This design was run with modified .lib files in place of the original ASAP7 PDK's. Gate delays, capacitances and power were changed (see the excerpt below), so these are not the results of the original ASAP7. The PDK's .lef, .gds and wire RC files are unchanged.

`src/rtl/machine_ctrl_if.sv`:
```
// machine_ctrl_if: control-bus bundle between the instruction-cycle controller and the CPU datapath
// master: controller side (samples ena/opcode/zero[/step], drives the datapath strobes)
// slave : datapath side (drives ena/opcode/zero[/step], samples the strobes)
// SINGLE_STEP_EN adds the step line.
interface machine_ctrl_if #(parameter int OPW = 3);
  logic ena;
  logic [OPW-1:0] opcode;
  logic zero;
`ifdef SINGLE_STEP_EN
  logic step;
`endif
  logic inc_pc;
  logic load_pc;
  logic load_ir;
  logic load_acc;
  logic rd;
  logic wr;
  logic datactl_ena;
  logic halt;
  modport master (
`ifdef SINGLE_STEP_EN
    input step,
`endif
    input ena, opcode, zero,
    output inc_pc, load_pc, load_ir, load_acc, rd, wr, datactl_ena, halt
  );
  modport slave (
`ifdef SINGLE_STEP_EN
    output step,
`endif
    output ena, opcode, zero,
    input inc_pc, load_pc, load_ir, load_acc, rd, wr, datactl_ena, halt
  );
endinterface

```
`src/rtl/machine_ctrl.sv`:
```
// machine_ctrl: 8-state fetch/execute controller for the 8-bit accumulator CPU
// clk    : system clock, rising edge
// rst    : synchronous reset, active-low, forces IDLE from any state
// io_ctl : machine_ctrl_if.master (ena, opcode, zero in; inc_pc, load_pc, load_ir,
//          load_acc, rd, wr, datactl_ena, halt out)
// SINGLE_STEP_EN adds io_ctl.step and a WAIT_STEP state between S7 and S0.
module machine_ctrl #(parameter int OPW = 3) (
  input logic clk,
  input logic rst,
  machine_ctrl_if.master io_ctl
);
  localparam logic [OPW-1:0] HLT = 3'b000, SKZ = 3'b001, ADD = 3'b010, ANDD = 3'b011;
  localparam logic [OPW-1:0] XORR = 3'b100, LDA = 3'b101, STO = 3'b110, JMP = 3'b111;
  typedef enum logic [3:0] {
    IDLE, S0, S1, S2, S3, S4, S5, S6, S7, HALTED
`ifdef SINGLE_STEP_EN
    , WAIT_STEP
`endif
  } state_t;
  state_t r_state;
  logic w_alu, w_jmp, w_sto, w_hlt, w_skz_t;
  assign w_alu = io_ctl.opcode inside {ADD, ANDD, XORR, LDA};
  assign w_jmp = io_ctl.opcode == JMP;
  assign w_sto = io_ctl.opcode == STO;
  assign w_hlt = io_ctl.opcode == HLT;
  assign w_skz_t = io_ctl.opcode == SKZ && io_ctl.zero;
  // HALTED ignores ena; every other state aborts to IDLE when ena drops
  always_ff @(posedge clk) begin
    if (!rst) r_state <= IDLE;
    else if (!io_ctl.ena && r_state != HALTED) r_state <= IDLE;
    else begin
      case (r_state)
        IDLE: r_state <= S0;
        S0: r_state <= S1;
        S1: r_state <= S2;
        S2: r_state <= S3;
        S3: r_state <= w_hlt ? HALTED : S4;
        S4: r_state <= S5;
        S5: r_state <= S6;
        S6: r_state <= S7;
`ifdef SINGLE_STEP_EN
        S7: r_state <= WAIT_STEP;
        WAIT_STEP: r_state <= io_ctl.step ? S0 : WAIT_STEP;
`else
        S7: r_state <= S0;
`endif
        HALTED: r_state <= HALTED;
        default: r_state <= IDLE;
      endcase
    end
  end
  assign io_ctl.load_ir = r_state == S0 || r_state == S1;
  assign io_ctl.inc_pc = r_state == S0 || r_state == S1 || (w_skz_t && (r_state == S5 || r_state == S6));
  assign io_ctl.load_pc = w_jmp && (r_state == S4 || r_state == S5);
  assign io_ctl.load_acc = w_alu && r_state == S5;
  assign io_ctl.rd = r_state == S0 || r_state == S1 || (w_alu && (r_state == S4 || r_state == S5));
  assign io_ctl.wr = w_sto && r_state == S5;
  assign io_ctl.datactl_ena = w_sto && (r_state == S4 || r_state == S5 || r_state == S6);
  assign io_ctl.halt = r_state == HALTED || (r_state == S3 && w_hlt);
endmodule
```
`src/flat_wrapper.sv`:
```
// flat-port wrapper written by rule: the top's interface ports become plain ports
module machine_ctrl_flat 
#(parameter int OPW = 3)
  (clk, rst, io_ctl_ena, io_ctl_opcode, io_ctl_zero, io_ctl_inc_pc, io_ctl_load_pc, io_ctl_load_ir, io_ctl_load_acc, io_ctl_rd, io_ctl_wr, io_ctl_datactl_ena, io_ctl_halt);
  machine_ctrl_if #(.OPW(OPW)) io_ctl_i ();
  input logic clk;
  input logic rst;
  input wire logic [$bits(io_ctl_i.ena)-1:0] io_ctl_ena;
  input wire logic [$bits(io_ctl_i.opcode)-1:0] io_ctl_opcode;
  input wire logic [$bits(io_ctl_i.zero)-1:0] io_ctl_zero;
  output wire logic [$bits(io_ctl_i.inc_pc)-1:0] io_ctl_inc_pc;
  output wire logic [$bits(io_ctl_i.load_pc)-1:0] io_ctl_load_pc;
  output wire logic [$bits(io_ctl_i.load_ir)-1:0] io_ctl_load_ir;
  output wire logic [$bits(io_ctl_i.load_acc)-1:0] io_ctl_load_acc;
  output wire logic [$bits(io_ctl_i.rd)-1:0] io_ctl_rd;
  output wire logic [$bits(io_ctl_i.wr)-1:0] io_ctl_wr;
  output wire logic [$bits(io_ctl_i.datactl_ena)-1:0] io_ctl_datactl_ena;
  output wire logic [$bits(io_ctl_i.halt)-1:0] io_ctl_halt;
  assign io_ctl_i.ena = io_ctl_ena;
  assign io_ctl_i.opcode = io_ctl_opcode;
  assign io_ctl_i.zero = io_ctl_zero;
  assign io_ctl_inc_pc = io_ctl_i.inc_pc;
  assign io_ctl_load_pc = io_ctl_i.load_pc;
  assign io_ctl_load_ir = io_ctl_i.load_ir;
  assign io_ctl_load_acc = io_ctl_i.load_acc;
  assign io_ctl_rd = io_ctl_i.rd;
  assign io_ctl_wr = io_ctl_i.wr;
  assign io_ctl_datactl_ena = io_ctl_i.datactl_ena;
  assign io_ctl_halt = io_ctl_i.halt;
  machine_ctrl #(.OPW(OPW)) u_core (.clk(clk), .rst(rst), .io_ctl(io_ctl_i));
endmodule
```
`config.mk`:
```
export PLATFORM = asap7
export DESIGN_NAME = machine_ctrl_flat
export DESIGN_NICKNAME = d
export VERILOG_FILES = /design/src/rtl/machine_ctrl_if.sv /design/src/rtl/machine_ctrl.sv /design/src/flat_wrapper.sv
export SDC_FILE = /design/constraint.sdc
export NUM_CORES = 1
export LEC_CHECK = 0
export ABC_AREA = 1
export BC_NLDM_LIB_FILES = /design/modified/asap7sc7p5t_AO_RVT_FF_nldm_211120.lib /design/modified/asap7sc7p5t_INVBUF_RVT_FF_nldm_220122.lib /design/modified/asap7sc7p5t_OA_RVT_FF_nldm_211120.lib /design/modified/asap7sc7p5t_SIMPLE_RVT_FF_nldm_211120.lib /design/modified/asap7sc7p5t_SEQ_RVT_FF_nldm_220123.lib
export BUFFER_PORTS_ARGS = -buffer_cell BUFx4_ASAP7_75t_R
export CAP_MARGIN = 40
export CORE_AREA = 1 1 5.1 5.3
export CORNER = BC
export DETAILED_ROUTE_END_ITERATION = 6
export DIE_AREA = 0 0 6.1 6.3
export PLACE_DENSITY = 0.7
export SLEW_MARGIN = 5
export SYNTH_ARGS = -nofsm -noshare
export SYNTH_HDL_FRONTEND = slang
export SYNTH_SLANG_ARGS = --single-unit
```
`constraint.sdc`:
```
# times in ps, capacitances in fF
create_clock -name clk -period 140 [get_ports clk]
set_input_delay 7 -clock clk [delete_from_list [all_inputs] [get_ports clk]]
set_output_delay 7 -clock clk [all_outputs]
set_load 5 [all_outputs]
```
`asap7_excerpts/config.mk`:
```
# Excerpt of asap7/config.mk
# A value set with ?= is a default, which the design's own settings replace.
export DONT_USE_CELLS          = *x1p*_ASAP7* *xp*_ASAP7*
export DONT_USE_CELLS          += SDF* ICG*
export MIN_ROUTING_LAYER       ?= M2
export MIN_CLK_ROUTING_LAYER   ?= M4
export MAX_ROUTING_LAYER       ?= M7
```
`asap7_excerpts/tech.lef`:
```
# Excerpt of asap7/lef/asap7_tech_1x_201209.lef
LAYER M2
  TYPE ROUTING ;
  DIRECTION HORIZONTAL ;
  WIDTH 0.018 ;
  PITCH 0.045 0.036 ;
END M2
LAYER M3
  TYPE ROUTING ;
  DIRECTION VERTICAL ;
  PITCH 0.036 ;
  WIDTH 0.018 ;
END M3
LAYER M4
  TYPE ROUTING ;
  DIRECTION HORIZONTAL ;
  PITCH 0.048 ;
  WIDTH 0.024 ;
END M4
LAYER M5
  TYPE ROUTING ;
  DIRECTION VERTICAL ;
  PITCH 0.048 ;
  WIDTH 0.024 ;
END M5
LAYER M6
  TYPE ROUTING ;
  DIRECTION HORIZONTAL ;
  PITCH 0.064 ;
  WIDTH 0.032 ;
END M6
LAYER M7
  TYPE ROUTING ;
  DIRECTION VERTICAL ;
  PITCH 0.064 ;
  WIDTH 0.032 ;
  TYPE ROUTING ;
  DIRECTION VERTICAL ;
END M7
# Excerpt of asap7/lef/asap7sc7p5t_28_R_1x_220121a.lef
SITE asap7sc7p5t
  CLASS CORE ;
  SIZE 0.054 BY 0.270 ;
END asap7sc7p5t
```
`asap7_excerpts/setRC.tcl`:
```
# Excerpt of asap7/setRC.tcl
# Resistance in kohm and capacitance in fF, per um of wire. Final timing uses extracted values instead.
set_layer_rc -layer M2 -resistance 4.62311E-02 -capacitance 1.84542E-01
set_layer_rc -layer M3 -resistance 3.63251E-02 -capacitance 1.53955E-01
set_layer_rc -layer M4 -resistance 2.03083E-02 -capacitance 1.89434E-01
set_layer_rc -layer M5 -resistance 1.93005E-02 -capacitance 1.71593E-01
set_layer_rc -layer M6 -resistance 1.18619E-02 -capacitance 1.76146E-01
set_layer_rc -layer M7 -resistance 1.25311E-02 -capacitance 1.47030E-01
set_wire_rc -signal -resistance 3.23151E-02 -capacitance 1.73323E-01
set_wire_rc -clock -resistance 5.13971E-02 -capacitance 1.44549E-01
```
`asap7_excerpts/modified/cells.lib`:
```
/* modified .lib (not the original values) */
/* Excerpt of the modified library that the flow read. Cells: for some kinds of gate, the type with
   the most total area after synthesis of the first run. Some cells of the worst setup path after
   layout of the first run are included. Delay tables are given for some arcs of that path, cut to
   the rows and columns near its slews and loads. The other tables are samples, cut to their first
   index points. Units and nominal conditions, the same in each file, are given once. Other cells,
   attributes and tables are omitted. */
/* /design/modified/asap7sc7p5t_AO_RVT_FF_nldm_211120.lib (modified) */
library (asap7sc7p5t_AO_RVT_FF_nldm_211120) {
  delay_model : table_lookup;
  capacitive_load_unit (1,ff);
  leakage_power_unit : "1pW";
  time_unit : "1ps";
  voltage_unit : "1V";
  nom_voltage : 0.77;
  lu_table_template (delay_template_7x7_x1) {
    variable_1 : input_net_transition;
    variable_2 : total_output_net_capacitance;
  }
  cell (AOI21x1_ASAP7_75t_R) {
    area : 0.11664;
    leakage_power () {
      value : 52.5152;
    }
    pin (Y) {
      direction : output;
      function : "(!A1 * !B) + (!A2 * !B)";
      max_capacitance : 23.04;
      timing () {
        related_pin : "A1";
        timing_sense : negative_unate;
        timing_type : combinational;
        cell_rise (delay_template_7x7_x1) {
          index_1 ("5, 10, 20");
          index_2 ("0.36, 0.72, 1.44");
          values ( \
            "4.77451, 5.6035, 7.183", \
            "5.52668, 6.44826, 8.05512", \
            "6.55577, 7.61692, 9.51144" \
          );
        }
      }
    }
    pin (A1) {
      direction : input;
      capacitance : 1.00423;
    }
    pin (A2) {
      direction : input;
      capacitance : 0.882714;
    }
    pin (B) {
      direction : input;
      capacitance : 1.00571;
    }
  }
}
/* /design/modified/asap7sc7p5t_INVBUF_RVT_FF_nldm_220122.lib (modified) */
library (asap7sc7p5t_INVBUF_RVT_FF_nldm_211120) {
  lu_table_template (delay_template_7x7_x1) {
    variable_1 : input_net_transition;
    variable_2 : total_output_net_capacitance;
  }
  cell (BUFx4_ASAP7_75t_R) {
    area : 0.10206;
    pin (Y) {
      direction : output;
      function : "A";
      max_capacitance : 184.32;
      timing () {
        related_pin : "A";
        timing_sense : positive_unate;
        timing_type : combinational;
        cell_fall (delay_template_7x7_x1) {
          index_1 ("5, 10");
          index_2 ("2.88, 5.76");
          values ( \
            "11.9368, 13.5528", \
            "12.8853, 14.531" \
          );
        }
      }
    }
    pin (A) {
      direction : input;
      capacitance : 0.628523;
    }
  }
  cell (INVx1_ASAP7_75t_R) {
    area : 0.04374;
    leakage_power () {
      value : 29.3546;
    }
    pin (Y) {
      direction : output;
      function : "!A";
      max_capacitance : 46.08;
    }
    pin (A) {
      direction : input;
      capacitance : 0.608507;
    }
  }
  cell (INVx3_ASAP7_75t_R) {
    area : 0.0729;
    pin (Y) {
      direction : output;
      function : "!A";
      max_capacitance : 92.16;
      timing () {
        related_pin : "A";
        timing_sense : negative_unate;
        timing_type : combinational;
        cell_fall (delay_template_7x7_x1) {
          index_1 ("40, 80");
          index_2 ("5.76, 11.52");
          values ( \
            "10.2553, 14.984", \
            "13.0984, 19.4216" \
          );
        }
      }
    }
    pin (A) {
      direction : input;
      capacitance : 1.74391;
    }
  }
}
/* /design/modified/asap7sc7p5t_OA_RVT_FF_nldm_211120.lib (modified) */
library (asap7sc7p5t_OA_RVT_FF_nldm_211120) {
  lu_table_template (delay_template_7x7_x1) {
    variable_1 : input_net_transition;
    variable_2 : total_output_net_capacitance;
  }
  cell (OAI22x1_ASAP7_75t_R) {
    area : 0.1458;
    leakage_power () {
      value : 97.2632;
    }
    pin (Y) {
      direction : output;
      function : "(!A1 * !A2) + (!B1 * !B2)";
      max_capacitance : 46.08;
      timing () {
        related_pin : "A1";
        timing_sense : negative_unate;
        timing_type : combinational;
        cell_rise (delay_template_7x7_x1) {
          index_1 ("5, 10, 20");
          index_2 ("0.72, 1.44, 2.88");
          values ( \
            "5.41272, 6.85903, 9.64797", \
            "6.21206, 7.65412, 10.4773", \
            "7.38205, 9.08667, 12.1358" \
          );
        }
      }
    }
    pin (A1) {
      direction : input;
      capacitance : 1.01799;
    }
    pin (A2) {
      direction : input;
      capacitance : 1.13491;
    }
    pin (B1) {
      direction : input;
      capacitance : 0.938731;
    }
    pin (B2) {
      direction : input;
      capacitance : 1.06187;
    }
  }
}
/* /design/modified/asap7sc7p5t_SIMPLE_RVT_FF_nldm_211120.lib (modified) */
library (asap7sc7p5t_SIMPLE_RVT_FF_nldm_250407) {
  lu_table_template (delay_template_7x7) {
    variable_1 : input_net_transition;
    variable_2 : total_output_net_capacitance;
  }
  power_lut_template (power_template_7x7) {
    variable_1 : input_transition_time;
    variable_2 : total_output_net_capacitance;
  }
  cell (AND2x2_ASAP7_75t_R) {
    area : 0.08748;
    cell_leakage_power : 67.6282;
    leakage_power () {
      value : 67.6282;
    }
    pin (Y) {
      direction : output;
      function : "(A * B)";
      max_capacitance : 92.16;
      timing () {
        related_pin : "A";
        timing_sense : positive_unate;
        timing_type : combinational;
        cell_rise (delay_template_7x7) {
          index_1 ("5, 10");
          index_2 ("1.44, 2.88");
          values ( \
            "11.8744, 13.9077", \
            "12.667, 14.6983" \
          );
        }
      }
    }
    pin (A) {
      direction : input;
      capacitance : 0.548561;
    }
    pin (B) {
      direction : input;
      capacitance : 0.559701;
    }
  }
  cell (NAND2x1_ASAP7_75t_R) {
    area : 0.08748;
    cell_leakage_power : 73.0228;
    leakage_power () {
      value : 73.0228;
    }
    pin (Y) {
      direction : output;
      function : "(!A) + (!B)";
      max_capacitance : 46.08;
      timing () {
        related_pin : "B";
        timing_sense : negative_unate;
        timing_type : combinational;
        cell_rise (delay_template_7x7) {
          index_1 ("5, 10");
          index_2 ("0.72, 1.44, 2.88");
          values ( \
            "4.17384, 5.5691, 8.22572", \
            "5.22859, 6.64398, 9.30643" \
          );
        }
      }
      internal_power () {
        related_pin : "B";
        rise_power (power_template_7x7) {
          index_1 ("5, 10");
          index_2 ("0.72, 1.44");
          values ( \
            "0.32374, 0.353953", \
            "0.29527, 0.321483" \
          );
        }
      }
    }
    pin (A) {
      direction : input;
      capacitance : 1.13293;
    }
    pin (B) {
      direction : input;
      capacitance : 1.13458;
    }
  }
  cell (NAND2x2_ASAP7_75t_R) {
    area : 0.1458;
    pin (Y) {
      direction : output;
      function : "(!A) + (!B)";
      max_capacitance : 92.16;
      timing () {
        related_pin : "B";
        timing_sense : negative_unate;
        timing_type : combinational;
        cell_rise (delay_template_7x7) {
          index_1 ("5, 10, 20");
          index_2 ("2.88, 5.76");
          values ( \
            "5.65647, 8.33018", \
            "6.72807, 9.41451", \
            "8.68642, 11.6701" \
          );
        }
      }
    }
    pin (A) {
      direction : input;
      capacitance : 2.20404;
    }
    pin (B) {
      direction : input;
      capacitance : 2.33285;
    }
  }
  cell (NOR2x1_ASAP7_75t_R) {
    area : 0.08748;
    cell_leakage_power : 51.8364;
    leakage_power () {
      value : 51.8364;
    }
    pin (Y) {
      direction : output;
      function : "(!A * !B)";
      max_capacitance : 46.08;
      timing () {
        related_pin : "B";
        timing_sense : negative_unate;
        timing_type : combinational;
        cell_fall (delay_template_7x7) {
          index_1 ("5, 10, 20, 40");
          index_2 ("0.72, 1.44, 2.88");
          values ( \
            "3.34346, 4.40103, 6.41538", \
            "4.11437, 5.26195, 7.29594", \
            "5.10997, 6.62737, 9.05397", \
            "6.4474, 8.4198, 11.6043" \
          );
        }
      }
      internal_power () {
        related_pin : "B";
        rise_power (power_template_7x7) {
          index_1 ("5, 10");
          index_2 ("0.72, 1.44, 2.88");
          values ( \
            "0.536155, 0.548545, 0.558511", \
            "0.522379, 0.532654, 0.546196" \
          );
        }
      }
    }
    pin (A) {
      direction : input;
      capacitance : 1.08944;
    }
    pin (B) {
      direction : input;
      capacitance : 1.10419;
    }
  }
  cell (XNOR2x2_ASAP7_75t_R) {
    area : 0.16038;
    cell_leakage_power : 89.5317;
    leakage_power () {
      value : 89.5317;
    }
    pin (Y) {
      direction : output;
      function : "(A * B) + (!A * !B)";
      max_capacitance : 92.16;
      timing () {
        related_pin : "A";
        timing_sense : non_unate;
        timing_type : combinational;
        cell_rise (delay_template_7x7) {
          index_1 ("5, 10");
          index_2 ("1.44, 2.88");
          values ( \
            "16.3809, 18.1721", \
            "17.2937, 19.0892" \
          );
        }
      }
    }
    pin (A) {
      direction : input;
      capacitance : 0.995661;
    }
    pin (B) {
      direction : input;
      capacitance : 0.933193;
    }
  }
}
/* /design/modified/asap7sc7p5t_SEQ_RVT_FF_nldm_220123.lib (modified) */
library (asap7sc7p5t_SEQ_RVT_FF_nldm_220123) {
  lu_table_template (delay_template_7x7) {
    variable_1 : input_net_transition;
    variable_2 : total_output_net_capacitance;
  }
  power_lut_template (passive_power_template_7x1) {
    variable_1 : input_transition_time;
  }
  cell (DFFHQNx1_ASAP7_75t_R) {
    area : 0.2916;
    leakage_power () {
      value : 132.614;
    }
    pin (QN) {
      direction : output;
      function : "IQN";
      max_capacitance : 46.08;
      timing () {
        related_pin : "CLK";
        timing_sense : non_unate;
        timing_type : rising_edge;
        cell_rise (delay_template_7x7) {
          index_1 ("5, 10");
          index_2 ("2.88, 5.76, 11.52");
          values ( \
            "45.9355, 55.7815, 73.0164", \
            "47.598, 57.466, 74.7152" \
          );
        }
      }
    }
    pin (CLK) {
      direction : input;
      capacitance : 0.407168;
      internal_power () {
        when : "(!D * !QN)";
        fall_power (passive_power_template_7x1) {
          index_1 ("5, 10");
          values ( \
            "0.927021, 0.919538" \
          );
        }
      }
    }
    pin (D) {
      direction : input;
      capacitance : 0.484653;
    }
    ff (IQN,IQNN) {
      clocked_on : "CLK";
      next_state : "!D";
    }
  }
}
```
# results with the modified .lib
; ---- Word-level counts from Yosys, hierarchy flattened
; Cells that the tools add are included.
; Widths: inputs -> output; s select.
[totals]
register_bits = 4
in_bits = 7
out_inout_bits = 8
elab_cells = 43
[classes]
eq_ne = 17
n_mux = 2
bitwise_logic = 1
n_reduce_logical = 22
[ops]
columns = cell, count
row1 = $pmux 4 s9, 1
row2 = $eq 4x3->1 const B, 4
row3 = $eq 3x3->1 const B, 4
row4 = $logic_and 1x1->1, 9
row5 = $eq 4x2->1 const B, 2
row6 = $eq 4x4->1 const B, 2
row7 = $logic_or 1x1->1, 7
row8 = $eq 3x2->1 const B, 2
row9 = $eq 4x1->1 const B, 1
row10 = $logic_not 4->1, 1
row11 = $mux 4, 1
row12 = $ne 4x4->1 const B, 1
row13 = $reduce_bool 4->1, 1
row14 = $reduce_or 2->1, 2
row15 = $eq 3x1->1 const B, 1
row16 = $logic_not 3->1, 1
row17 = $logic_not 1->1, 1
row18 = $not 1->1, 1

; ---- Logic depth before layout (Yosys ltp)
; Gate-level depths: netlist of the first run.
[logic_depth]
ltp_word = 4
depth_mapped = 6
ltp_nobuf = 6

; ---- Worst setup path after synthesis of the first run
; No wires, ideal clock.
[synth_timing]
kind = reg2reg
startpoint = reg u_core.r_state[0]
endpoint = reg u_core.r_state[2]
setup_ps = 15.9
arrival_ps = 96.9
required_time_ps = 124.1
slack_ps = 27.2
path_stages_with_launch = 6
n_path_buf = 0
period_less_slack_ps = 112.8
path_cell_list = DFFHQNx1 > NAND2x2 > NAND2x2 > OAI21x1 > NOR2x1 > NOR2x1
[synth_between]
elab_chain_len = 3
word_cells_on_any_way = 15
cone_classes = 10 x eq/ne / 1 x mux / 4 x reduce/logical
[synth_rtl]
columns = item, line
row1 = from (decl), machine_ctrl.sv:20  ; state_t r_state;
row2 = from (signal assigned), machine_ctrl.sv:37  ; S3: r_state <= w_hlt ? HALTED : S4;
row3 = $eq 4x4->1 (tied with other cells), machine_ctrl.sv:32  ; case (r_state)
row4 = $reduce_or 2->1 (no line) / $logic_and 1x1->1 (equally long branches), --
row5 = $pmux 4 s9 / $reduce_or 2->1 (equally long branches), --
; Parallel ways exist; a longest one is shown, timed or not.
; A chain may end at the register's enable or synchronous reset.

; ---- Worst setup path after layout of the first run
[layout_timing]
startpoint = reg u_core.r_state[2]
endpoint = out io_ctl_wr
[layout_between]
elab_chain_len = 2
[layout_rtl]
columns = item, line
row1 = $eq 4x3->1, machine_ctrl.sv:57  ; assign io_ctl.wr = w_sto && r_state == S5;
row2 = $logic_and 1x1->1, machine_ctrl.sv:57
row3 = to (decl), flat_wrapper.sv:16  ; output wire logic [$bits(io_ctl_i.wr)-1:0] io_ctl_wr;
; No other way between the ends.

; ---- Cells and area after synthesis of the first run, for the excerpt's cell types
[synth_cell_usage]
columns = lib_cell, count, area_um2
row1 = NOR2x1, 16, 1.400
row2 = DFFHQNx1, 4, 1.166
row3 = NAND2x1, 9, 0.787
row4 = NAND2x2, 5, 0.729
row5 = AOI21x1, 4, 0.467
row6 = INVx1, 5, 0.219
row7 = XNOR2x2, 1, 0.160
row8 = INVx3, 2, 0.146
row9 = OAI22x1, 1, 0.146
row10 = AND2x2, 1, 0.087
row11 = other types (3), 6, 0.889
row12 = total, 54, 6.196

; ---- Cell delays on the worst setup path of the routed design of the first run
; Loads are pin plus wire capacitance. Wire resistance can move a delay away from a plain table lookup.
[layout_path_start]
kind = reg2out
launch_clock_arrival_ps = 15.0
[layout_arcs]
columns = lib_cell, arc, edge_in_out, input_wire_delay_ps, input_slew_ps, fanout, load_cap_fF, arc_delay_ps
row1 = DFFHQNx1, CLK to QN, rise to rise, 0.0, 3.9, 3, 5.14, 53.0
row2 = INVx3, A to Y, rise to fall, 0.5, 43.1, 5, 6.98, 11.3
row3 = NAND2x2, B to Y, fall to rise, 0.5, 15.3, 3, 3.78, 8.5
row4 = NOR2x1, B to Y, rise to fall, 0.3, 16.6, 2, 2.37, 7.6
row5 = NAND2x1, B to Y, fall to rise, 0.1, 9.7, 2, 2.57, 8.6
row6 = NOR2x1, B to Y, rise to fall, 0.2, 14.1, 1, 0.72, 4.5
row7 = BUFx4, A to Y, fall to fall, 0.1, 5.4, 1, 5.22, 13.0
[layout_path_end]
arrival_ps = 123.9
required_time_ps = 133.0
slack_ps = 9.1

# results with the modified .lib
==> impl_results.rst, run 1 <==
.. list-table::
   :header-rows: 1

   * - Metric
     - Value
   * - Slowest cell on crit path
     - DFFHQNx1_ASAP7_75t_R
   * - Number of sinks driven by the clock tree
     - 4
   * - Number of top-level design ports
     - 15
   * - Setup repair after global routing missed its margin
     - no
   * - Top flop regs
     - u_core.r_state (4)
   * - Global routing usage summed across all routing layers
     - under 10%
   * - Clk pwr share
     - just over 30%
   * - Critical Path RT
     - roughly 130 ps
   * - Level count of the clock H-tree
     - 1
   * - Number of remaining DRC errors
     - 0
   * - Remaining global-route overflow
     - 0
   * - Worst slew margin relative to its limit
     - between 80% and 90%
   * - Worst Setup End Kind
     - primary output
   * - Routed wire length
     - between 90 and 100 um
   * - Net count after synthesis
     - 61
   * - Via count of the routed design
     - 449
   * - Number of diodes
     - 0
   * - Synthesis warning total
     - 1
   * - Post-Route Utilization
     - 54.2%
   * - Post_cts resized
     - 0
   * - Fillcell total
     - between 90 and 100
   * - Buf/Inv on CP
     - 2
   * - Die extent in x
     - 6.10 um
   * - Worst ir drop on vdd
     - roughly 2.7 mV
   * - First element of the critical path
     - u_core.r_state[2]
   * - Pleak
     - about 4.7 nW
   * - Combinational share of power
     - a little under 30%
   * - Startpoint-to-endpoint class of the critical path
     - register to primary output
   * - Post-route clock period utilization
     - a little over 90%
   * - Global-route wire length before repair
     - approximately 180 um
   * - Beginning of the worst hold path
     - io_ctl_ena
   * - CTS tree
     - built
   * - Post-Syn Instances
     - 54
   * - Post-synthesis sequential area ratio
     - roughly a fifth
   * - Total of buffers placed on input and output ports
     - 14
   * - Proportion of power drawn by flip-flops and latches
     - about 40%
   * - Via count of the first global-routing pass
     - about 500
   * - Core Box Area
     - 16.4 um^2
   * - Amount of wire on M4 after detailed routing
     - 7 um
   * - Post-synth design cell area
     - about 6.2 um^2
   * - Average routed wire per standard cell
     - ~0.88 um
   * - Worst-Skew Late Latency
     - between 15 and 20 ps
   * - Tmin final
     - 131 ps
   * - Layout area overhead
     - 43.5%
   * - Chain of cells forming the critical path
     - INVx3 > NAND2x2 > NOR2x1 > NAND2x1 > NOR2x1 > BUFx4
   * - Outcome
     - finished, final reports clean
   * - Final Hold Violating Endpoints
     - 0
   * - Initial DRC count
     - 3
   * - Number of buffers inserted during clock tree synthesis
     - 3
   * - Syn avg cell area
     - 0.115 um^2
   * - R2R Path Start
     - u_core.r_state[3]
   * - Critical Path Fanout Max
     - 5
   * - Internal power contribution
     - 0.000106 W
   * - Max_cap viols
     - 0
   * - Switching share of total power
     - between 20% and 30%
   * - Share of cells above drive strength 1
     - between 40% and 50%
   * - Die area
     - a little under 40 um^2
   * - Multi-input combinational cell area
     - roughly 4.7 um^2
   * - Routed M2 length
     - about 31 um
   * - Final Skew
     - between 0.3 and 0.4 ps
   * - HPWL after detailed placement
     - between 80 and 90 um
   * - Critical Path Most Common Cell
     - NOR2x1_ASAP7_75t_R
   * - Register containing the most flip-flops in the final layout
     - u_core.r_state
   * - Power Dens Cells
     - around 16000 nW/um^2
   * - Max reg flops
     - 4
   * - Routed wl M3
     - 44 um
   * - Die outline height
     - 6.30 um
   * - Net count of the finished layout
     - 82
   * - Final-report max-slew violation count
     - 0
   * - Worst setup slack for register-to-register paths
     - roughly 30 ps
   * - Crit path DAT
     - around 120 ps
   * - Final estimated routing congestion in global placement
     - around 0.46
   * - Highest clock rate
     - around 7600 MHz
   * - Hold slack
     - about 8.7 ps
   * - Final setup fails
     - 0
   * - Largest stage delay, worst path
     - between 50 and 60 ps
   * - Critical path launch point type
     - register
   * - Switching power of the nets
     - ~0.000038 W
   * - CTS Hold Bufs
     - 0
   * - Synth Register Bits
     - 4
   * - Detailed-routing iteration count for the pre-antenna-repair pass
     - 2
   * - Post-CTS clock slew at the launch and capture registers of the worst setup and hold paths
     - around 3.9 ps
   * - Hold crit path type
     - primary input to register
   * - Count of unique library cells instantiated by Yosys
     - 13
   * - Worst Tran Pin Value
     - between 40 and 50 ps
   * - Accumulated negative setup slack
     - 0 ps
   * - Avg Vias per Cell
     - about 4.4
   * - CTS Root Cell
     - BUFx2_ASAP7_75t_R
   * - Antenna Nets Post-Route
     - 0
   * - Initial core utilization
     - roughly 38%
   * - Family with the most delay on the worst path
     - flip-flops
   * - Row Count
     - 15
   * - Maximum number of buffers from clock root to sink
     - 2
   * - Maximum number of pins on one net before global-route repair
     - 6
   * - Post-CTS repair timing setup buffer count
     - 0
   * - Area taken by flip-flops and latches
     - roughly 1.2 um^2
==> metal layers <==
layer,part of all wire (%),vias to the layer above,GRT usage (%)
M6,0,0,0
M7,0,-,0
M3,48,21,6.75
M5,8.8,0,3.05
M2,34,214,6.76
M1,-,203,-
M4,7.7,11,1.03
==> final timing paths <==
kind	end	cells after the start
min	u_core.r_state[1]	5
max reg2reg	u_core.r_state[2]	6
max	io_ctl_wr	6
min reg2reg	u_core.r_state[0]	3
==> cell type report <==
cell class	count	share of cell area, %
clock buffer	3	2.46
timing repair buffer	16	18.0
sequential	4	13.1
tap	30	9.84
inverter	7	4.10
multi-input combinational	43	52.5
==> layout by cell type (no fill, tap or decap) <==
| cell type | n |
|---|---|
| INVx3_ASAP7_75t_R | 2 |
| BUFx3_ASAP7_75t_R | 2 |
| AOI21x1_ASAP7_75t_R | 4 |
| BUFx4_ASAP7_75t_R | 14 |
| NOR2x2_ASAP7_75t_R | 2 |
| NOR3x1_ASAP7_75t_R | 3 |
| NAND2x1_ASAP7_75t_R | 9 |
| DFFHQNx1_ASAP7_75t_R | 4 |
| INVx1_ASAP7_75t_R | 5 |
| AND2x2_ASAP7_75t_R | 1 |
| OAI21x1_ASAP7_75t_R | 1 |
| NAND2x2_ASAP7_75t_R | 5 |
| OAI22x1_ASAP7_75t_R | 1 |
| XNOR2x2_ASAP7_75t_R | 1 |
| BUFx2_ASAP7_75t_R | 3 |
| NOR2x1_ASAP7_75t_R | 16 |
==> kinds of logic after synthesis <==
kind of cell,share of synthesized area (%)
simple gates,60.9
flops,18.8
xor+xnor,2.59
compound gates,11.8
buf+inv,5.88
==> worst reg2reg max path, stage delays in order (launching register included) <==
cell and delay, ps:
DFFHQNx1_ASAP7_75t_R 57, INVx3_ASAP7_75t_R 11, NOR2x2_ASAP7_75t_R 7, NAND2x2_ASAP7_75t_R 6, OAI21x1_ASAP7_75t_R 7, NOR2x1_ASAP7_75t_R 5
NOR2x1_ASAP7_75t_R 3
==> Yosys cell counts, drive strengths merged <==
cell | count | area share, %
AND2 | 1 | 1.4
AOI21 | 4 | 7.5
DFFHQN | 4 | 19
INV | 7 | 5.9
NAND2 | 14 | 24
NOR2 | 18 | 27
NOR3 | 3 | 7.8
OAI21 | 1 | 1.9
OAI22 | 1 | 2.4
XNOR2 | 1 | 2.6
==> stage by stage <==
| stage | instance area (um^2) | instances | setup WS (ps) | power, W |
|---|---|---|---|---|
| final | 8.89 | 103 | 9.10 | 0.000144 |
| after global routing | 8.89 | 103 | 5.11 | 0.000148 |
| after CTS | 8.89 | 103 | 8.84 | 0.000145 |
| after detailed placement | 8.68 | 100 | 25.7 | 0.000100 |
| after global placement | 8.68 | 100 | 25.5 | 0.000100 |
| after floorplan | 6.20 | 54 | 27.2 | 0.0000837 |
==> power groups by stage <==
stage	logic (W)	clock network (W)	registers, W
final	0.0000416	0.0000449	0.0000577
after global routing	0.0000434	0.0000470	0.0000577
after CTS	0.0000421	0.0000456	0.0000577
after detailed placement	0.0000420	0	0.0000583
after global placement	0.0000421	0	0.0000583
after floorplan	0.0000232	0	0.0000605
Note: power is estimated with default switching activity, not from simulation.
==> run 2, diff against run 1 <==
--- a/config.mk
+++ b/config.mk
@@ -13,6 +13,7 @@
 export CORNER = BC
 export DETAILED_ROUTE_END_ITERATION = 6
 export DIE_AREA = 0 0 6.1 6.3
+export MAX_ROUTING_LAYER = M5
 export PLACE_DENSITY = 0.7
 export SLEW_MARGIN = 5
 export SYNTH_ARGS = -nofsm -noshare
# results with the modified .lib
==> impl_results.rst, run 2 (same netlist as run 1, synthesis figures left out) <==
.. list-table::
   :header-rows: 1

   * - Metric
     - Value
   * - Outcome
     - finished, final reports clean
   * - Critical path launch point type
     - register
   * - Max reg flops
     - 4 (unchanged)
   * - Antenna Nets Post-Route
     - 0 (unchanged)
   * - HPWL after detailed placement
     - 88.9 um (+1.3%)
   * - Worst Setup End Kind
     - primary output
   * - Tmin final
     - 131 ps (-0.104 ps)
   * - Average routed wire per standard cell
     - 0.903 um (+2.2%)
   * - Critical Path RT
     - 133 ps (about the same)
   * - Multi-input combinational cell area
     - 4.67 um^2 (unchanged)
   * - Via count of the routed design
     - 467 (+4.0%)
   * - Startpoint-to-endpoint class of the critical path
     - register to primary output
   * - Via count of the first global-routing pass
     - 492 (-3.1%)
   * - Number of buffers inserted during clock tree synthesis
     - 3 (unchanged)
   * - Worst ir drop on vdd
     - 2.54 mV (-4.4%)
   * - Post-CTS clock slew at the launch and capture registers of the worst setup and hold paths
     - 4 ps (about the same)
   * - Die extent in x
     - 6.10 um (unchanged)
   * - Net count of the finished layout
     - 82 (unchanged)
   * - Top flop regs
     - u_core.r_state (4)
   * - Final Skew
     - 0.395 ps (+0.0370 ps)
   * - Final setup fails
     - 0 (unchanged)
   * - Total of buffers placed on input and output ports
     - 14 (unchanged)
   * - Initial DRC count
     - 8 (+5)
   * - Global routing usage summed across all routing layers
     - 4.60% (+1.0 points)
   * - CTS Root Cell
     - BUFx2_ASAP7_75t_R
   * - Detailed-routing iteration count for the pre-antenna-repair pass
     - 2 (unchanged)
   * - Avg Vias per Cell
     - 4.53 (+4.0%)
   * - Post_cts resized
     - 0 (unchanged)
   * - Setup repair after global routing missed its margin
     - no
   * - Final Hold Violating Endpoints
     - 0 (unchanged)
   * - Number of diodes
     - 0 (unchanged)
   * - Area taken by flip-flops and latches
     - 1.17 um^2 (unchanged)
   * - Number of sinks driven by the clock tree
     - 4 (unchanged)
   * - Hold crit path type
     - primary input to register
   * - Number of remaining DRC errors
     - 0 (unchanged)
   * - Maximum number of buffers from clock root to sink
     - 2 (unchanged)
   * - Routed wire length
     - 93 um (+2.2%)
   * - Accumulated negative setup slack
     - 0 ps (unchanged)
   * - Number of top-level design ports
     - 15 (unchanged)
   * - Final estimated routing congestion in global placement
     - 0.490 (+7.2%)
   * - Global-route wire length before repair
     - 174 um (-2.2%)
   * - Worst Tran Pin Value
     - 49.5 ps (-0.119 ps)
   * - Row Count
     - 15 (unchanged)
   * - Level count of the clock H-tree
     - 1 (unchanged)
   * - Initial core utilization
     - 37.8% (unchanged)
   * - Power Dens Cells
     - 16300 nW/um^2 (+0.27%)
   * - Fillcell total
     - 105 (+9.4%)
   * - Pleak
     - 4.65 nW (unchanged)
   * - Highest clock rate
     - 7650 MHz (about the same)
   * - Most common library cell in the layout ignoring fill and taps
     - NOR2x1_ASAP7_75t_R
   * - Max_cap viols
     - 0 (unchanged)
   * - Maximum number of pins on one net before global-route repair
     - 6 (unchanged)
   * - Critical Path Fanout Max
     - 5 (unchanged)
   * - Die outline height
     - 6.30 um (unchanged)
   * - CTS Hold Bufs
     - 0 (unchanged)
   * - Final-report max-slew violation count
     - 0 (unchanged)
   * - Post-Route Utilization
     - 54.2% (unchanged)
   * - Layout area overhead
     - 43.5% (unchanged)
   * - Die area
     - 38.4 um^2 (unchanged)
   * - Post-CTS repair timing setup buffer count
     - 0 (unchanged)
   * - Worst-Skew Late Latency
     - 15 ps (about the same)
   * - CTS tree
     - built
   * - Crit path DAT
     - 124 ps (about the same)
   * - Share of cells above drive strength 1
     - 41.1% (unchanged)
   * - Top library cells by usage in the layout, fill and taps aside
     - NOR2x1_ASAP7_75t_R, BUFx4_ASAP7_75t_R, NAND2x1_ASAP7_75t_R, NAND2x2_ASAP7_75t_R, INVx1_ASAP7_75t_R
   * - Core Box Area
     - 16.4 um^2 (unchanged)
   * - Register containing the most flip-flops in the final layout
     - u_core.r_state
   * - Worst slew margin relative to its limit
     - 84.5% (about the same)
   * - Post-route clock period utilization
     - 93.4% (about the same)
   * - Remaining global-route overflow
     - 0 (unchanged)
## run 2: report_power, final
part	internal (W)	switching, W
combinational	0.0000191	0.0000226
clock	0.0000300	0.0000152
sequential	0.0000573	0.000000386
total	0.000106	0.0000382
## run 2: metal layers
metal | routed length, um | vias up | GRT usage, %
M4 | 7 | 14 | 0.917
M6 | 0 | 0 | -
M3 | 45 | 22 | 7.32
M7 | 0 | - | -
M5 | 7 | 0 | 2.50
M2 | 33 | 228 | 6.45
M1 | - | 203 | -
## run 2: cell type report
cell class | instances | share of cell area (%)
multi-input cells | 43 | 52.5
repair buffers | 16 | 18.0
flip-flops and latches | 4 | 13.1
well taps | 30 | 9.84
clock buffers | 3 | 2.46
inverters | 7 | 4.10
## run 2: worst paths after layout
check	startpoint	end	slack, ps	cells past startpoint
setup reg to reg	u_core.r_state[3]	u_core.r_state[2]	30	6
hold / removal	io_ctl_ena	u_core.r_state[1]	9	5
hold reg to reg	u_core.r_state[0]	u_core.r_state[0]	44	3
setup / recovery	u_core.r_state[2]	io_ctl_wr	9	6
## run 2: worst max-delay path: stages, from the launching register on
cell and delay, ps:
DFFHQNx1_ASAP7_75t_R 54, INVx3_ASAP7_75t_R 11, NAND2x2_ASAP7_75t_R 9, NOR2x1_ASAP7_75t_R 8, NAND2x1_ASAP7_75t_R 8, NOR2x1_ASAP7_75t_R 4
BUFx4_ASAP7_75t_R 13
## run 2: per-stage QoR
step / cells / power, W / area (um^2) / setup slack [ps] / hold WS, ps
6_report: 103 / 0.000145 / 8.89 / 9.20 / 8.55
5_1_grt: 103 / 0.000148 / 8.89 / 6.39 / 9.60
4_1_cts: 103 / 0.000145 / 8.89 / 9.25 / 8.78
3_5_place_dp: 100 / 0.000100 / 8.68 / 26.0 / 24.9
3_3_place_gp: 100 / 0.000100 / 8.68 / 25.4 / 24.9
2_1_floorplan: 54 / 0.0000837 / 6.20 / 27.2 / 12.4
==> run 3, diff against run 2 <==
--- a/config.mk
+++ b/config.mk
@@ -5,7 +5,7 @@
 export SDC_FILE = /design/constraint.sdc
 export NUM_CORES = 1
 export LEC_CHECK = 0
-export ABC_AREA = 1
+export ABC_AREA = 0
 export BC_NLDM_LIB_FILES = /design/modified/asap7sc7p5t_AO_RVT_FF_nldm_211120.lib /design/modified/asap7sc7p5t_INVBUF_RVT_FF_nldm_220122.lib /design/modified/asap7sc7p5t_OA_RVT_FF_nldm_211120.lib /design/modified/asap7sc7p5t_SIMPLE_RVT_FF_nldm_211120.lib /design/modified/asap7sc7p5t_SEQ_RVT_FF_nldm_220123.lib
 export BUFFER_PORTS_ARGS = -buffer_cell BUFx4_ASAP7_75t_R
 export CAP_MARGIN = 40
@@ -13,8 +13,7 @@
 export CORNER = BC
 export DETAILED_ROUTE_END_ITERATION = 6
 export DIE_AREA = 0 0 6.1 6.3
-export MAX_ROUTING_LAYER = M5
-export PLACE_DENSITY = 0.7
+export PLACE_DENSITY = 0.62
 export SLEW_MARGIN = 5
 export SYNTH_ARGS = -nofsm -noshare
 export SYNTH_HDL_FRONTEND = slang
# results with the modified .lib
==> impl_results.rst, run 3 <==
.. list-table::
   :header-rows: 1

   * - Metric
     - Value
   * - Outcome
     - finished, final reports clean
   * - Synthesis warning total
     - 1 (unchanged)
   * - Startpoint-to-endpoint class of the critical path
     - register to primary output
   * - Max reg flops
     - 4 (unchanged)
   * - Fillcell total
     - 93 (-11%)
   * - Routed wire length
     - 108 um (+16%)
   * - CTS Root Cell
     - BUFx2_ASAP7_75t_R
   * - # placed instances
     - 88 (-12%)
   * - Number of sinks driven by the clock tree
     - 4 (unchanged)
   * - Crit path DAT
     - 129 ps (+5 ps)
   * - Number of top-level design ports
     - 15 (unchanged)
   * - Total of buffers placed on input and output ports
     - 14 (unchanged)
   * - Critical path launch point type
     - register
   * - Hold crit path type
     - primary input to register
   * - Die area
     - 38.4 um^2 (unchanged)
   * - Critical Path Fanout Max
     - 5 (unchanged)
   * - Critical Path RT
     - 133 ps (about the same)
   * - Via count of the routed design
     - 467 (unchanged)
   * - Global-route wire length before repair
     - 184 um (+5.7%)
   * - Row Count
     - 15 (unchanged)
   * - Routed wl M3
     - 51 um (+13%)
   * - Most used standard cells in the synthesized netlist
     - AND3x1_ASAP7_75t_R, AND2x2_ASAP7_75t_R, DFFHQNx1_ASAP7_75t_R, INVx1_ASAP7_75t_R, OA21x2_ASAP7_75t_R
   * - Worst ir drop on vdd
     - 4.86 mV (+91%)
   * - Via count of the first global-routing pass
     - 404 (-18%)
   * - Count of unique library cells instantiated by Yosys
     - 18 (+5)
   * - Post-route non-filler standard cell count
     - 93 (-9.7%)
   * - Post-synthesis sequential area ratio
     - 23.0% (+4.2 points)
   * - Depth of the worst register-to-register path
     - 4 (-2)
   * - Post-Syn Instances
     - 43 (-20%)
   * - Net count of the finished layout
     - 72 (-12%)
   * - Highest clock rate
     - 7360 MHz (-3.8%)
   * - Simple-gate area share of the yosys netlist
     - 42.2% (-19 points)
   * - Syn avg cell area
     - 0.118 um^2 (+2.8%)
   * - HPWL after detailed placement
     - 87.9 um (-1.1%)
   * - Synth Register Bits
     - 4 (unchanged)
   * - Leading post-synthesis cells by cell area
     - DFFHQNx1_ASAP7_75t_R, AND3x1_ASAP7_75t_R, XOR2x2_ASAP7_75t_R
   * - Fraction of the mapped netlist area in compound gates
     - 14.4% (+2.6 points)
   * - Maximum number of buffers from clock root to sink
     - 2 (unchanged)
   * - Detailed-routing iteration count for the pre-antenna-repair pass
     - 2 (unchanged)
   * - Final setup fails
     - 0 (unchanged)
   * - Post-synth design cell area
     - 5.07 um^2 (-18%)
   * - Number of diodes
     - 0 (unchanged)
   * - Avg Vias per Cell
     - 5.02 (+11%)
   * - Average routed wire per standard cell
     - 1.16 um (+29%)
   * - Global routing usage summed across all routing layers
     - 3.96% (-0.64 points)
   * - Register containing the most flip-flops in the final layout
     - u_core.r_state
   * - Main combinational cell family by area after synthesis
     - simple AND/OR/NAND/NOR gates
   * - Most common cell in the synthesized netlist
     - AND3x1_ASAP7_75t_R
   * - Pleak
     - 3.89 nW (-16%)
   * - CTS tree
     - built
   * - Die outline height
     - 6.30 um (unchanged)
   * - Worst slew margin relative to its limit
     - 91.3% (+6.7 points)
   * - First element of the critical path
     - u_core.r_state[2]
   * - Level count of the clock H-tree
     - 1 (unchanged)
   * - Proportion of register bits with asynchronous set or reset after synthesis
     - 0% (unchanged)
   * - Final Skew
     - 0.431 ps (+0.0367 ps)
   * - Proportion of netlist area held by the largest area contributor
     - 23.0% (+0.40 points)
   * - Worst setup slack for register-to-register paths
     - 22 ps (-9 ps)
   * - Initial core utilization
     - 30.9% (-6.8 points)
   * - Tmin final
     - 136 ps (+5.14 ps)
   * - Max_cap viols
     - 0 (unchanged)
   * - Share of cells above drive strength 1
     - 65.1% (+24 points)
   * - Post-CTS clock slew at the launch and capture registers of the worst setup and hold paths
     - 4 ps (about the same)
   * - Worst-Skew Late Latency
     - 15 ps (about the same)
   * - Initial DRC count
     - 3 (-5)
   * - Hold depth
     - 3 (-2)
   * - Maximum number of pins on one net before global-route repair
     - 12 (+6)
   * - Chain of cells forming the critical path
     - NOR2x1 > AND5x1 > OR2x6 > BUFx4
   * - Layout area overhead
     - 53.7%
   * - Final estimated routing congestion in global placement
     - 0.476 (-3.0%)
   * - Core Box Area
     - 16.4 um^2 (unchanged)
   * - R2R Path Start
     - u_core.r_state[2]
   * - Remaining global-route overflow
     - 0 (unchanged)
   * - Setup repair after global routing missed its margin
     - no
   * - Antenna Nets Post-Route
     - 0 (unchanged)
   * - Top flop regs
     - u_core.r_state (4)
   * - Number of buffers inserted during clock tree synthesis
     - 3 (unchanged)
   * - Die extent in x
     - 6.10 um (unchanged)
   * - Post-synth top area cell
     - DFFHQNx1_ASAP7_75t_R
   * - Routed M2 length
     - 41 um (+24%)
   * - Top library cells by usage in the layout, fill and taps aside
     - BUFx4_ASAP7_75t_R, AND3x1_ASAP7_75t_R, AND2x2_ASAP7_75t_R, BUFx2_ASAP7_75t_R
   * - Final-report max-slew violation count
     - 0 (unchanged)
   * - Xor and xnor fraction of the mapped netlist area
     - 9.48% (+6.9 points)
   * - Endpoint of the lowest-slack register-to-register path
     - u_core.r_state[3]
   * - Net count after synthesis
     - 50 (-18%)
   * - Post-CTS repair timing setup buffer count
     - 0 (unchanged)
   * - Most common library cell in the layout ignoring fill and taps
     - BUFx4_ASAP7_75t_R
   * - Dominant synthesized flop cell
     - DFFHQNx1_ASAP7_75t_R
   * - Amount of wire on M4 after detailed routing
     - 10 um (+43%)
   * - Worst Setup End Kind
     - primary output
   * - Beginning of the worst hold path
     - rst
   * - Adder-Cell Fraction of Synth Area
     - 0% (unchanged)
   * - Slowest cell on crit path
     - DFFHQNx2_ASAP7_75t_R
   * - Worst Tran Pin Value
     - 28.0 ps (-21.5 ps)
   * - Power Dens Cells
     - 18900 nW/um^2 (+17%)
   * - Largest stage delay, worst path
     - 51 ps (-3 ps)
   * - Final Hold Violating Endpoints
     - 0 (unchanged)
   * - Hold Path Sink
     - u_core.r_state[1]
   * - Accumulated negative setup slack
     - 0 ps (unchanged)
   * - Post-route clock period utilization
     - 97.1% (+3.7 points)
   * - Number of remaining DRC errors
     - 0 (unchanged)
run 3: area by class of cell:
type,instances,area [um^2],area share (%)
multi-input cells,31,3.35,43.0
repair buffers,20,1.92,24.7
flip-flops and latches,4,1.18,15.1
well taps,30,0.875,11.2
inverters,5,0.248,3.18
clock buffers,3,0.219,2.80
run 3: how the worst max path moves through the flow:
stage / to / slack, ps / cells after the start
after global routing: io_ctl_inc_pc / 0.4 / 4
final: io_ctl_inc_pc / 4 / 4
after floorplan: u_core.r_state[3] / 10 / 4
after global placement: io_ctl_inc_pc / 20 / 5
after detailed placement: u_core.r_state[3] / 19 / 4
after CTS: io_ctl_inc_pc / 3 / 4
run 3: cells by family (layout without fill, tap and decap cells):
group           after synthesis  in the layout
simple gates                 21             21
buf+inv                       8             28
xor+xnor                      3              3
compound gates                7              7
flops                         4              4
run 3: metrics by stage:
stage	instance area [um^2]	hold slack, ps	total power, W	utilization (%)	setup slack (ps)
2_1_floorplan	5.07	3.81	0.0000846	-	10.1
3_3_place_gp	7.42	15.5	0.000102	45.2	20.1
5_1_grt	7.80	7.34	0.000152	47.6	0.448
3_5_place_dp	7.42	15.1	0.000102	45.2	19.4
6_report	7.80	7.34	0.000148	47.6	4.07
4_1_cts	7.79	6.51	0.000148	47.5	2.65
run 3: where the power goes:
group,internal (W),leakage [nW],switching [W]
registers,0.0000574,0.617,0.000000767
clock network,0.0000300,0.0809,0.0000157
logic,0.0000271,3.20,0.0000168
total,0.000114,3.89,0.0000332
run 3: critical path: cells and delay by family (launching register included):
kind | cells | cell delay (ps)
DFF | 1 | 51
and+or+nand+nor | 3 | 49
buffers and inverters | 1 | 12
run 3: what timing repair did:
action / CTS / global route
endpoints found under the hold margin: 1 / 0
setup endpoints to repair: 0 / 1
hold buffers: 2 / 0
gates resized for setup: 0 / 1
run 3: layer usage:
metal | up-vias | GRT usage [%] | share of wire (%)
M1 | 189 | - | -
M2 | 242 | 7.98 | 38
M3 | 23 | 7.00 | 47
M4 | 13 | 3.56 | 9.3
M5 | 0 | 1.20 | 3.7
M6 | 0 | 0 | 0
M7 | - | 0 | 0
